==> src/rtl/tg_sched.sv <==
// tg_sched - profile sequencer for a single traffic generator instance.
//
// Holds a small table of test profiles written from the host side. On start it
// walks the table: each entry is loaded onto the generator config outputs, held
// stable with enable low while the generator's input pipeline settles, then the
// generator is enabled and completed packets (tlast handshakes) are counted on
// the monitored stream. Once the profile's packet count is reached, enable
// drops for a drain period before the next entry is loaded. With wrap set, the
// walk loops over the table until aborted.
//
// Ports:
//   clk, rst_n          clock, asynchronous active-low reset
//   wr_*                table write port (accepted only while idle)
//   num_profiles, wrap  run setup, sampled when start is accepted
//   start, abort        run control pulses
//   mon_t*              taps of the generator output stream handshake
//   tg_*                generator config, zero-extended; tg_mode[0] is enable
//   busy, done, aborted run status; done/aborted pulse for one cycle at the end
//   cur_profile         table entry currently loaded
//   pkts_sent           packets completed in the current profile
module tg_sched #(
    parameter int DEPTH         = 8,
    parameter int AW            = $clog2(DEPTH),
    parameter int SETTLE_CYCLES = 4,
    parameter int DRAIN_CYCLES  = 4
) (
    input  logic          clk,
    input  logic          rst_n,
    input  logic          wr_en,
    input  logic [AW-1:0] wr_addr,
    input  logic [7:0]    wr_mode,
    input  logic [15:0]   wr_num_packets,
    input  logic [15:0]   wr_num_flits,
    input  logic [7:0]    wr_last_flit_bytes,
    input  logic [15:0]   wr_M,
    input  logic [15:0]   wr_N,
    input  logic [AW:0]   num_profiles,
    input  logic          start,
    input  logic          abort,
    input  logic          wrap,
    input  logic          mon_tvalid,
    input  logic          mon_tready,
    input  logic          mon_tlast,
    output logic [31:0]   tg_mode,
    output logic [31:0]   tg_num_packets,
    output logic [31:0]   tg_num_flits,
    output logic [31:0]   tg_last_flit_bytes,
    output logic [31:0]   tg_M,
    output logic [31:0]   tg_N,
    output logic          busy,
    output logic          done,
    output logic          aborted,
    output logic [AW-1:0] cur_profile,
    output logic [15:0]   pkts_sent
);

    localparam logic [2:0] S_IDLE   = 3'd0;
    localparam logic [2:0] S_LOAD   = 3'd1;
    localparam logic [2:0] S_SETTLE = 3'd2;
    localparam logic [2:0] S_RUN    = 3'd3;
    localparam logic [2:0] S_DRAIN  = 3'd4;
    localparam logic [2:0] S_NEXT   = 3'd5;

    // One shared counter serves both the settle and drain waits; it counts
    // 0..N-1, so it only needs to hold the larger of the two minus one.
    localparam int CNT_MAX = (SETTLE_CYCLES > DRAIN_CYCLES) ? SETTLE_CYCLES : DRAIN_CYCLES;
    localparam int CW      = $clog2(CNT_MAX);

    logic [7:0]    tbl_mode           [DEPTH];
    logic [15:0]   tbl_num_packets    [DEPTH];
    logic [15:0]   tbl_num_flits      [DEPTH];
    logic [7:0]    tbl_last_flit_bytes[DEPTH];
    logic [15:0]   tbl_M              [DEPTH];
    logic [15:0]   tbl_N              [DEPTH];

    logic [2:0]    state;
    logic [AW-1:0] idx;
    logic [AW:0]   np_lat;
    logic          wrap_lat;
    logic          abort_pend;
    logic [CW-1:0] cnt;

    logic          beat;
    logic [15:0]   pkts_next;
    logic          last_entry;

    assign beat       = mon_tvalid & mon_tready & mon_tlast;
    assign pkts_next  = pkts_sent + 16'd1;
    assign last_entry = ({1'b0, idx} == (np_lat - (AW+1)'(1)));

    // Profile table: plain storage, no reset. Writes are blocked while a run
    // is in progress so the entry being executed can never change under it.
    always_ff @(posedge clk) begin
        if (wr_en && state == S_IDLE) begin
            tbl_mode[wr_addr]            <= wr_mode;
            tbl_num_packets[wr_addr]     <= wr_num_packets;
            tbl_num_flits[wr_addr]       <= wr_num_flits;
            tbl_last_flit_bytes[wr_addr] <= wr_last_flit_bytes;
            tbl_M[wr_addr]               <= wr_M;
            tbl_N[wr_addr]               <= wr_N;
        end
    end

    // Sequencer. Config registers are written only in LOAD; afterwards only
    // tg_mode[0] (the enable) moves. An abort outside IDLE/DRAIN takes priority
    // over everything else and funnels into DRAIN so the generator always gets
    // a full drain period with enable low before the run ends.
    always_ff @(posedge clk or negedge rst_n) begin
        if (!rst_n) begin
            state              <= S_IDLE;
            idx                <= '0;
            np_lat             <= '0;
            wrap_lat           <= 1'b0;
            abort_pend         <= 1'b0;
            cnt                <= '0;
            tg_mode            <= '0;
            tg_num_packets     <= '0;
            tg_num_flits       <= '0;
            tg_last_flit_bytes <= '0;
            tg_M               <= '0;
            tg_N               <= '0;
            busy               <= 1'b0;
            done               <= 1'b0;
            aborted            <= 1'b0;
            cur_profile        <= '0;
            pkts_sent          <= '0;
        end else begin
            done    <= 1'b0;
            aborted <= 1'b0;
            if (abort && (state == S_LOAD || state == S_SETTLE ||
                          state == S_RUN  || state == S_NEXT)) begin
                tg_mode[0] <= 1'b0;
                abort_pend <= 1'b1;
                cnt        <= '0;
                state      <= S_DRAIN;
            end else begin
                case (state)
                    S_IDLE: begin
                        if (start) begin
                            if (num_profiles == '0) begin
                                done <= 1'b1;
                            end else begin
                                np_lat     <= num_profiles;
                                wrap_lat   <= wrap;
                                idx        <= '0;
                                abort_pend <= 1'b0;
                                busy       <= 1'b1;
                                state      <= S_LOAD;
                            end
                        end
                    end
                    S_LOAD: begin
                        // Enable and the reserved bit 3 are kept clear in the loaded mode.
                        tg_mode            <= {24'd0, tbl_mode[idx] & 8'hF6};
                        tg_num_packets     <= {16'd0, tbl_num_packets[idx]};
                        tg_num_flits       <= {16'd0, tbl_num_flits[idx]};
                        tg_last_flit_bytes <= {24'd0, tbl_last_flit_bytes[idx]};
                        tg_M               <= {16'd0, tbl_M[idx]};
                        tg_N               <= {16'd0, tbl_N[idx]};
                        cur_profile        <= idx;
                        pkts_sent          <= '0;
                        cnt                <= '0;
                        state <= (tbl_num_packets[idx] == 16'd0) ? S_NEXT : S_SETTLE;
                    end
                    S_SETTLE: begin
                        if (cnt == CW'(SETTLE_CYCLES - 1)) begin
                            tg_mode[0] <= 1'b1;
                            state      <= S_RUN;
                        end else begin
                            cnt <= cnt + CW'(1);
                        end
                    end
                    S_RUN: begin
                        if (beat) begin
                            pkts_sent <= pkts_next;
                            if (pkts_next == tg_num_packets[15:0]) begin
                                tg_mode[0] <= 1'b0;
                                cnt        <= '0;
                                state      <= S_DRAIN;
                            end
                        end
                    end
                    S_DRAIN: begin
                        // An abort arriving on the final drain cycle still ends the run.
                        if (cnt == CW'(DRAIN_CYCLES - 1)) begin
                            if (abort_pend || abort) begin
                                abort_pend <= 1'b0;
                                busy       <= 1'b0;
                                done       <= 1'b1;
                                aborted    <= 1'b1;
                                state      <= S_IDLE;
                            end else begin
                                state <= S_NEXT;
                            end
                        end else begin
                            cnt <= cnt + CW'(1);
                            if (abort) begin
                                abort_pend <= 1'b1;
                            end
                        end
                    end
                    S_NEXT: begin
                        if (last_entry) begin
                            if (wrap_lat) begin
                                idx   <= '0;
                                state <= S_LOAD;
                            end else begin
                                busy  <= 1'b0;
                                done  <= 1'b1;
                                state <= S_IDLE;
                            end
                        end else begin
                            idx   <= idx + AW'(1);
                            state <= S_LOAD;
                        end
                    end
                    default: state <= S_IDLE;
                endcase
            end
        end
    end

endmodule

==> config.mk <==
export PLATFORM = ihp-sg13g2
export DESIGN_NAME = tg_sched
export DESIGN_NICKNAME = d
export VERILOG_FILES = /design/src/rtl/tg_sched.sv
export SDC_FILE = /design/constraint.sdc
export NUM_CORES = 1
export LEC_CHECK = 0
export BUFFER_PORTS_ARGS = -buffer_cell sg13g2_buf_4
export CORE_UTILIZATION = 40
export DETAILED_ROUTE_END_ITERATION = 8
export PLACE_DENSITY = 0.72
export SYNTH_ARGS = -nofsm -noshare
export SYNTH_HDL_FRONTEND = slang
export SYNTH_SLANG_ARGS = --single-unit
==> constraint.sdc <==
create_clock -name clk -period 1.5 [get_ports clk]
set_input_delay 0.375 -clock clk [delete_from_list [all_inputs] [get_ports clk]]
set_output_delay 0.375 -clock clk [all_outputs]
set_load 0.01 [all_outputs]
==> run metrics, run 1 <==
outcome finished with violations; failing checks max-fanout violations, negative setup slack; Main synth FF type dfrbpq_1; Seq/Total Area, Yosys 0.581; Compound-Gate Fraction of Synth Area 0.0341; Final Skew 0.0549 ns; Avg Cell Area, Syn 25.1 µm²; Avg Vias per Cell 5.66; CP Class reg2reg; CTS tree done; HPWL after detailed placement 84700 µm; final hold slack 0.222 ns; XOR/XNOR share of the synthesized area 0.00349; CTS Buf Count 110; cell with the most instances on the worst path and4_1; vias in the first global route 22273; max_slew headroom 0.883; total power 73.3 mW; YS warnings 1; most frequent cell after synthesis dfrbpq_1; antenna cells 0; clock power share 0.230; worst hold path class in2reg; RSZ-0062 raised after global routing yes; Switch Pwr 14.2 mW; Die W 430 µm; Area Growth Syn to Fin 24.8%; post-route ant nets 0; Peak supply drop 17.0 mV; final setup vio count 6; CP arrival 1.84 ns; crit path time final 1.63 ns; CTS Buffer Depth 3; initial core utilization 0.402; DR iter-0 viols 792; Buf/Inv on CP 3; area of the core 155000 µm²; Max-cap violations 0; Flop pwr share 0.559; area share of the largest cell type after synthesis 0.581; CP top delay family simple AND/OR/NAND/NOR gates; clock slew seen by the registers of the worst setup and hold paths 0.03 ns; number of cells produced by synthesis 2486; CTS H-tree depth 4; Buffers on Ports 194; post-route insts no fill 3578; global-route wire length before repair 168000 µm; Site Rows 104; Worst path max stage delay 0.23 ns; DRC Markers 0; global-route total usage across every layer 0.0777; register area 36200 µm²; clock latency on the worst-skew pair 0.38 ns; pre-CTS WS -0.313 ns; final-stage net count 3672; simple-gate share of the synthesized area 0.0428; Ports 310; dominant cell type by area after synthesis dfrbpq_1; synthesized flop and latch total 739; Die Ht 430 µm; top cells by count, synth 739 x dfrbpq_1, 654 x mux2_1, 277 x buf_1; crit path max fanout 8; Worst Path Required 1.71 ns; average wire per standard cell 31.4 µm; main combinational cell family by area after synthesis multiplexers; top cells by area, synth dfrbpq_1 58%, mux2_1 19%, mux4_1 9.5%; CP max-delay cell mux4_1; Comb power frac 0.211; Slew @ Worst Pin 0.294 ns; via count 20251; Hold Fails Final Rpt 0; Tcrit/Tclk final 1.09; GRT overflow 0; PnR worst setup slack -0.132 ns; switching share of power 0.193; type of origin of the critical path flop; initial antenna violation count 0; cell area after synthesis 62300 µm²; layout cell share with drive strength beyond 1 0.156; DIE AREA 185000 µm²; gpl congestion 0.489; post-route cell area 77800 µm²; fmax 613 MHz; P_int 59.1 mW; Static Leakage 5460 nW; fillers 8049; CTS root buffer buf_16; crit end category flop; post-synthesis mux area share 0.286; Area after DPL 71900 µm²; synth unique cells 38; largest net degree at the start of global routing 17; Multi-input gate area 22900 µm²; worst path cell trace buf_16 > buf_8 > mux4_1 > nor2b_1 > a21oi_1 > and4_1 > nand4_1 > buf_2 > nand3b_1 > and4_1 > mux2_1; PwrDens 943 nW/µm²; Routed WL 112000 µm; # Taps 0; dpl cells 3424; max-fanout violation count 1; CTS sink cnt 739; total iterations of the first detailed-routing run 4; Max Slew Vio Count 0
registers in the layout, indices dropped and copies added (netlist names), 48 cells and up:
name and flops:
tbl_N 128, tbl_M 128, tbl_last_flit_bytes 64, tbl_mode 48, tbl_num_flits 128, tbl_num_packets 128
cells in the final DEF, fill, tap and decap left out, types with 4 or more instances in the layout:
cell type,n
nand2_1,97
nor2_1,31
a21oi_1,92
nor3_2,6
or2_1,4
mux4_1,156
nand3b_1,4
a22oi_1,7
xor2_1,6
inv_1,6
nor2b_1,87
buf_4,263
o21ai_1,109
buf_1,181
nand2b_1,14
buf_2,94
nand3_1,18
nor4_2,4
and2_1,6
buf_8,47
nor3_1,9
nand4_1,5
nor4_1,5
tiehi,624
dfrbpq_1,734
xnor2_1,9
tielo,113
buf_16,127
mux2_1,652
dfrbpq_2,5
dlygate4sd3_1,27
a21o_1,11
timing repair:
item / in CTS / in global routing
hold endpoints to repair: 0 / 149
setup buffers: 9 / 5
setup endpoints to repair: 84 / 107
gates resized for setup: 27 / 20
hold buffers: 0 / 27
pin swaps: 17 / 13
layer usage:
metal,track usage,vias up,wire length [µm]
Metal5,0,-,0
Metal3,0.139,125,55000
Metal4,0.000271,0,664
Metal1,-,10989,-
Metal2,0.174,9137,56800
kinds of logic after synthesis:
| group | count (synthesis) |
|---|---|
| xor gates and xnor gates | 15 |
| buffers and inverters | 388 |
| muxes | 810 |
| and+or+nand+nor | 306 |
| DFF | 739 |
| other | 2 |
| AOI/OAI and AO/OA | 226 |
path summary, 6_finish.rpt:
kind / start / cells after the start / slack (ns) / to
worst min-delay path: wr_num_flits[6] / 2 / 0.22 / tbl_num_flits[5][6]
worst max-delay path: idx[1] / 11 / -0.13 / state[0]
worst min register to register: tg_last_flit_bytes[1] / 2 / 0.29 / tg_last_flit_bytes[1]
worst max register to register: idx[1] / 11 / -0.13 / state[0]
min in group asynchronous: rst_n / 1 / 0.30 / tg_M[14]
max in group asynchronous: rst_n / 5 / 0.62 / tg_num_flits[6]
cell type report:
class                   instances  share of cell area
clock buffers                 114              0.0665
inverters                       6            0.000420
repair buffers                625               0.104
tie cells                     737              0.0688
multi-input cells            1357               0.294
flip-flops and latches        739               0.466
power by group through the flow:
stage | sequential [mW] | combinational (mW) | clock (mW)
after detailed placement | 41.3 | 15.3 | 0
final | 41.0 | 15.5 | 16.8
after global routing | 41.7 | 16.8 | 17.7
after CTS | 41.1 | 15.5 | 17.0
after floorplan | 40.1 | 11.6 | 0
after global placement | 41.1 | 15.0 | 0
metrics by stage:
step           setup TNS (ns)   util
2_1_floorplan          -0.336      -
3_3_place_gp           -23.59  0.464
3_5_place_dp           -25.76  0.464
4_1_cts                -0.413  0.498
5_1_grt                 -1.27  0.502
6_report               -0.390  0.502
Power figures use the tool's default switching activity.
==> run 2, diff against run 1 <==
CTS_BUF_LIST = sg13g2_buf_8   (was unset)
PLACE_DENSITY = 0.7   (was 0.72)
clock period = 1.8 ns   (was 1.5 ns; I/O delays follow)
==> run metrics, run 2 (synthesis gave the netlist of run 1 again) <==
outcome finished with violations; failing checks max-fanout violations; Die W 430 µm; post-route cell area 73300 µm²; worst hold path class in2reg; global-route total usage across every layer 0.0769; CTS Buf Count 110; cell with the most instances on the worst path buf_4; Fin Setup TNS 0 ns; crit end category flop; Tcrit/Tclk final 0.965; Max-cap violations 0; clock slew seen by the registers of the worst setup and hold paths 0.03 ns; Slew @ Worst Pin 0.314 ns; Site Rows 104; fillers 8454; DRT Metal2 WL 57600 µm; Worst Hold End np_lat[3]; area of the core 155000 µm²; CTS sink cnt 739; CP max-delay cell mux4_1; PnR worst setup slack 0.0639 ns; FF-to-FF End state[0]; Metal3 WL post-DR 52500 µm; Die Ht 430 µm; post-route ant nets 0; CTS Buffer Depth 3; layout cell share with drive strength beyond 1 0.139; RSZ-0062 raised after global routing yes; CP Class reg2reg; Final Skew 0.0148 ns; Routed WL 111000 µm; average wire per standard cell 32.1 µm; CP arrival 2.00 ns; pre-CTS WS -0.0747 ns; Hold Fails Final Rpt 0; HPWL after detailed placement 84400 µm; largest net degree at the start of global routing 17; Max Slew Vio Count 0; final-stage net count 3545; DR iter-0 viols 689; final hold slack 0.263 ns; cells on worst reg2reg path 11; CP top delay family simple AND/OR/NAND/NOR gates; via count 19600; Buffers on Ports 194; Avg Vias per Cell 5.67; initial antenna violation count 0; global-route wire length before repair 166000 µm; max-fanout violation count 1; # Taps 0; utilization after layout 0.473; crit path max fanout 8; Worst Path Required 2.06 ns; R2R setup slack 0.06 ns; commonest non-fill, non-tap cell in the layout dfrbpq_1; post-route insts no fill 3454; vias in the first global route 21664; type of origin of the critical path flop; commonest non-fill, non-tap cells in the layout 738 x dfrbpq_1, 652 x mux2_1, 624 x tiehi; Static Leakage 5610 nW; DIE AREA 185000 µm²; Top Metal Used Metal4; GRT overflow 0; Metal4 wire len 871 µm; fmax 576 MHz; Multi-input gate area 22900 µm²; CTS Hold Bufs 0; CTS root buffer buf_8; RR Startpoint idx[1]; dpl cells 3336; gpl congestion 0.483; Worst path max stage delay 0.24 ns; CTS tree done; Area after DPL 70500 µm²; hold path depth 2; total iterations of the first detailed-routing run 4; Area Growth Syn to Fin 17.5%; Buf/Inv on CP 3; max_slew headroom 0.875; crit path time final 1.74 ns; final setup vio count 0; total power 55.3 mW; worst path cell trace buf_8 > buf_4 > mux4_1 > nor2b_1 > a21oi_1 > and3_1 > nand4_1 > buf_4 > nand3b_1 > and4_1 > mux2_1; CTS H-tree depth 4; critical hold path startpoint num_profiles[3]; register area 36200 µm²; DRC Markers 0; Ports 310; antenna cells 0; Peak supply drop 9.54 mV; PwrDens 754 nW/µm²; initial core utilization 0.402; clock latency on the worst-skew pair 0.39 ns
run 2: cell count changes in the layout (fill, tap and decap cells not counted), moves of 4 or more:
cell and delta:
buf_16 -125, buf_2 -26, buf_8 +100, dlygate4sd3_1 -27, dfrbpq_2 -4, buf_4 -18
dfrbpq_1 +4, buf_1 -32
run 2: area by class of cell:
cell class                 instances  area share
tie                              737      0.0730
multi-input combinational       1357       0.312
clock inverter                     4    0.000322
inverter                           6    0.000446
sequential                       739       0.494
clock buffer                     113      0.0364
timing repair buffer             498      0.0839
run 2: what timing repair did:
action,in CTS,in global routing
endpoints found under the setup margin,4,60
endpoints found under the hold margin,0,0
pin swaps,0,3
gates resized for setup,1,20
cloned,0,0
setup buffers,0,1
run 2: report_power, final:
group | internal, mW | switching [mW]
clock network | 4.62 | 4.04
logic | 8.20 | 4.41
registers | 31.6 | 2.40
total | 44.4 | 10.8
run 2: per-layer routing:
metal / vias up / global-route usage
Metal4: 0 / 0
Metal1: 10701 / -
Metal3: 158 / 0.133
Metal5: - / 0
Metal2: 8741 / 0.179
run 2: worst max-delay path by stage:
| stage | from | cells after the start | to | slack, ns |
|---|---|---|---|---|
| 2_1_floorplan | pkts_sent[2] | 12 | state[0] | 0.14 |
| 3_3_place_gp | idx[1] | 9 | tg_M[4] | -0.05 |
| 3_5_place_dp | idx[1] | 9 | tg_M[4] | -0.07 |
| 4_1_cts | idx[1] | 11 | state[0] | 0.002 |
| 5_1_grt | pkts_sent[0] | 10 | state[0] | -0.02 |
| 6_report | idx[1] | 11 | state[0] | 0.06 |
run 2: worst reg2reg max path: cells and delay by family, from the launching register on:
family / cells / stage delay (ns)
muxes: 2 / 0.34
DFF: 1 / 0.19
and+or+nand+nor: 5 / 0.54
buffers and inverters: 3 / 0.37
AOI/OAI and AO/OA: 1 / 0.15
==> run 3, diff against run 2 <==
--- a/config.mk
+++ b/config.mk
@@ -7,8 +7,8 @@
 export LEC_CHECK = 0
 export BUFFER_PORTS_ARGS = -buffer_cell sg13g2_buf_4
-export CORE_UTILIZATION = 40
+export CORE_UTILIZATION = 60
 export CTS_BUF_LIST = sg13g2_buf_8
 export DETAILED_ROUTE_END_ITERATION = 8
-export PLACE_DENSITY = 0.7
+export PLACE_DENSITY = 0.94
 export SYNTH_ARGS = -nofsm -noshare
 export SYNTH_HDL_FRONTEND = slang
==> constraint.sdc (replaced) <==
create_clock -name clk -period 1.8 [get_ports clk]
set_input_delay 0.18 -clock clk [delete_from_list [all_inputs] [get_ports clk]]
set_output_delay 0.18 -clock clk [all_outputs]
set_load 0.01 [all_outputs]
==> run metrics, run 3 (synthesis gave the netlist of run 1 again) <==
Slew @ Worst Pin 0.412 ns; commonest non-fill, non-tap cell in the layout dfrbpq_1; post-route ant nets 0; layout cell share with drive strength beyond 1 0.122; Avg Vias per Cell 6.30; CP arrival 2.05 ns; max_slew headroom 0.836; Multi-input gate area 22900 µm²; antenna cells 0; Final Skew 0.0190 ns; DRT Metal2 WL 65600 µm; DR iter-0 viols 1399; area of the core 102000 µm²; max-fanout violation count 1; crit path max fanout 5; Metal3 WL post-DR 52700 µm; Buf/Inv on CP 1; Die Ht 357 µm; fillers 3652; final-stage net count 3646; CP max-delay cell nand3_1; type of origin of the critical path flop; Metal4 wire len 4810 µm; HPWL after detailed placement 90000 µm; CTS H-tree depth 4; Die W 357 µm; vias in the first global route 23300; CTS root buffer buf_8; via count 22385; initial antenna violation count 0; PwrDens 758 nW/µm²; Static Leakage 2400 nW; Routed WL 123000 µm; failing checks max-fanout violations; CTS Buffer Depth 3; Worst path max stage delay 0.25 ns; GRT overflow 0; CP Class reg2reg; global-route total usage across every layer 0.123; outcome finished with violations; Max-cap violations 0; global-route wire length before repair 185000 µm; fmax 559 MHz; post-route cell area 74200 µm²; Site Rows 84; Ports 310; clock latency on the worst-skew pair 0.39 ns; worst hold path class in2async; CTS tree done; Area after DPL 69900 µm²; RSZ-0062 raised after global routing yes; crit path time final 1.79 ns; CP top delay family simple AND/OR/NAND/NOR gates; Tcrit/Tclk final 0.995; initial core utilization 0.610; Peak supply drop 12.1 mV; DRC Markers 0; total iterations of the first detailed-routing run 5; commonest non-fill, non-tap cells in the layout 738 x dfrbpq_1, 654 x mux2_1, 624 x tiehi; register area 36200 µm²; Buffers on Ports 194; total power 56.2 mW; Fin Setup TNS 0 ns; worst path cell trace nand3_1 > buf_1 > nor3_2 > mux2_1 > a22oi_1 > nor4_1 > a21o_2 > nand3_1 > mux2_1; clock slew seen by the registers of the worst setup and hold paths 0.03 ns; CTS sink cnt 739; Max Slew Vio Count 0; crit end category flop; CTS Buf Count 110; # Taps 0; gpl congestion 0.515; DIE AREA 128000 µm²; largest net degree at the start of global routing 17; Worst Path Required 2.06 ns; final setup vio count 0; average wire per standard cell 34.7 µm; Hold Fails Final Rpt 0; Area Growth Syn to Fin 19.1%
## run 3: changes by cell type in the layout (fill, tap and decap cells not counted), moves of 2 or more
cell,previous run,this run
nor4_1,7,5
mux2_2,2,0
nor4_2,2,4
mux2_1,652,654
inv_1,9,7
buf_4,245,219
dlygate4sd3_1,0,84
buf_1,149,214
buf_8,147,127
## run 3: path summary, 6_finish.rpt
path                                  startpoint                    end  slack (ns)  cells after the start
max in group asynchronous                  rst_n              np_lat[3]        1.24                      3
min                                        rst_n             tg_mode[1]        0.15                      2
max                                 pkts_sent[2]               state[0]        0.01                      9
min in group clk                      mon_tvalid           pkts_sent[3]        0.18                      5
max reg2reg                         pkts_sent[2]               state[0]        0.01                      9
min reg2reg                tg_last_flit_bytes[7]  tg_last_flit_bytes[7]        0.29                      2
## run 3: final cells by class
cell class	count	share of cell area
clock buffer	113	0.0359
clock inverter	2	0.000220
inverter	6	0.000440
multi-input combinational	1357	0.308
sequential	739	0.488
tie	737	0.0720
timing repair buffer	599	0.0955
## run 3: stage by stage
stage	util	std cells	setup WS, ns	hold WS [ns]
after global placement	0.684	3342	-0.0319	0.274
after detailed placement	0.684	3343	-0.101	0.279
after floorplan	-	3221	0.137	0.261
final	0.726	3553	0.00956	0.148
after global routing	0.726	3553	-0.0990	0.0881
after CTS	0.724	3542	0.000795	0.132
## run 3: routing by layer
layer / GRT usage / part of all wire / vias up
Metal2: 0.312 / 0.53 / 10700
Metal1: - / - / 10917
Metal5: 0 / 0.00046 / -
Metal3: 0.186 / 0.43 / 758
Metal4: 0.00436 / 0.039 / 10
## run 3: report_power, final
group          total [mW]  switching [mW]  internal [mW]
clock                8.62            3.99           4.62
sequential           34.3            2.74           31.6
combinational        13.3            5.05           8.23
total                56.2            11.8           44.5
## run 3: timing repair
item	CTS	global route
endpoints found under the hold margin	528	0
hold buffers	84	0
resized for setup	6	27
setup buffers	0	11
pin swaps	0	5
setup endpoints to repair	16	173
## run 3: worst register-to-register path: stages (launching register included)
cell and delay (ns):
dfrbpq_1 0.19, nand3_1 0.25, buf_1 0.17, nor3_2 0.14
mux2_1 0.13, a22oi_1 0.10, nor4_1 0.20, a21o_2 0.20
nand3_1 0.12, mux2_1 0.16
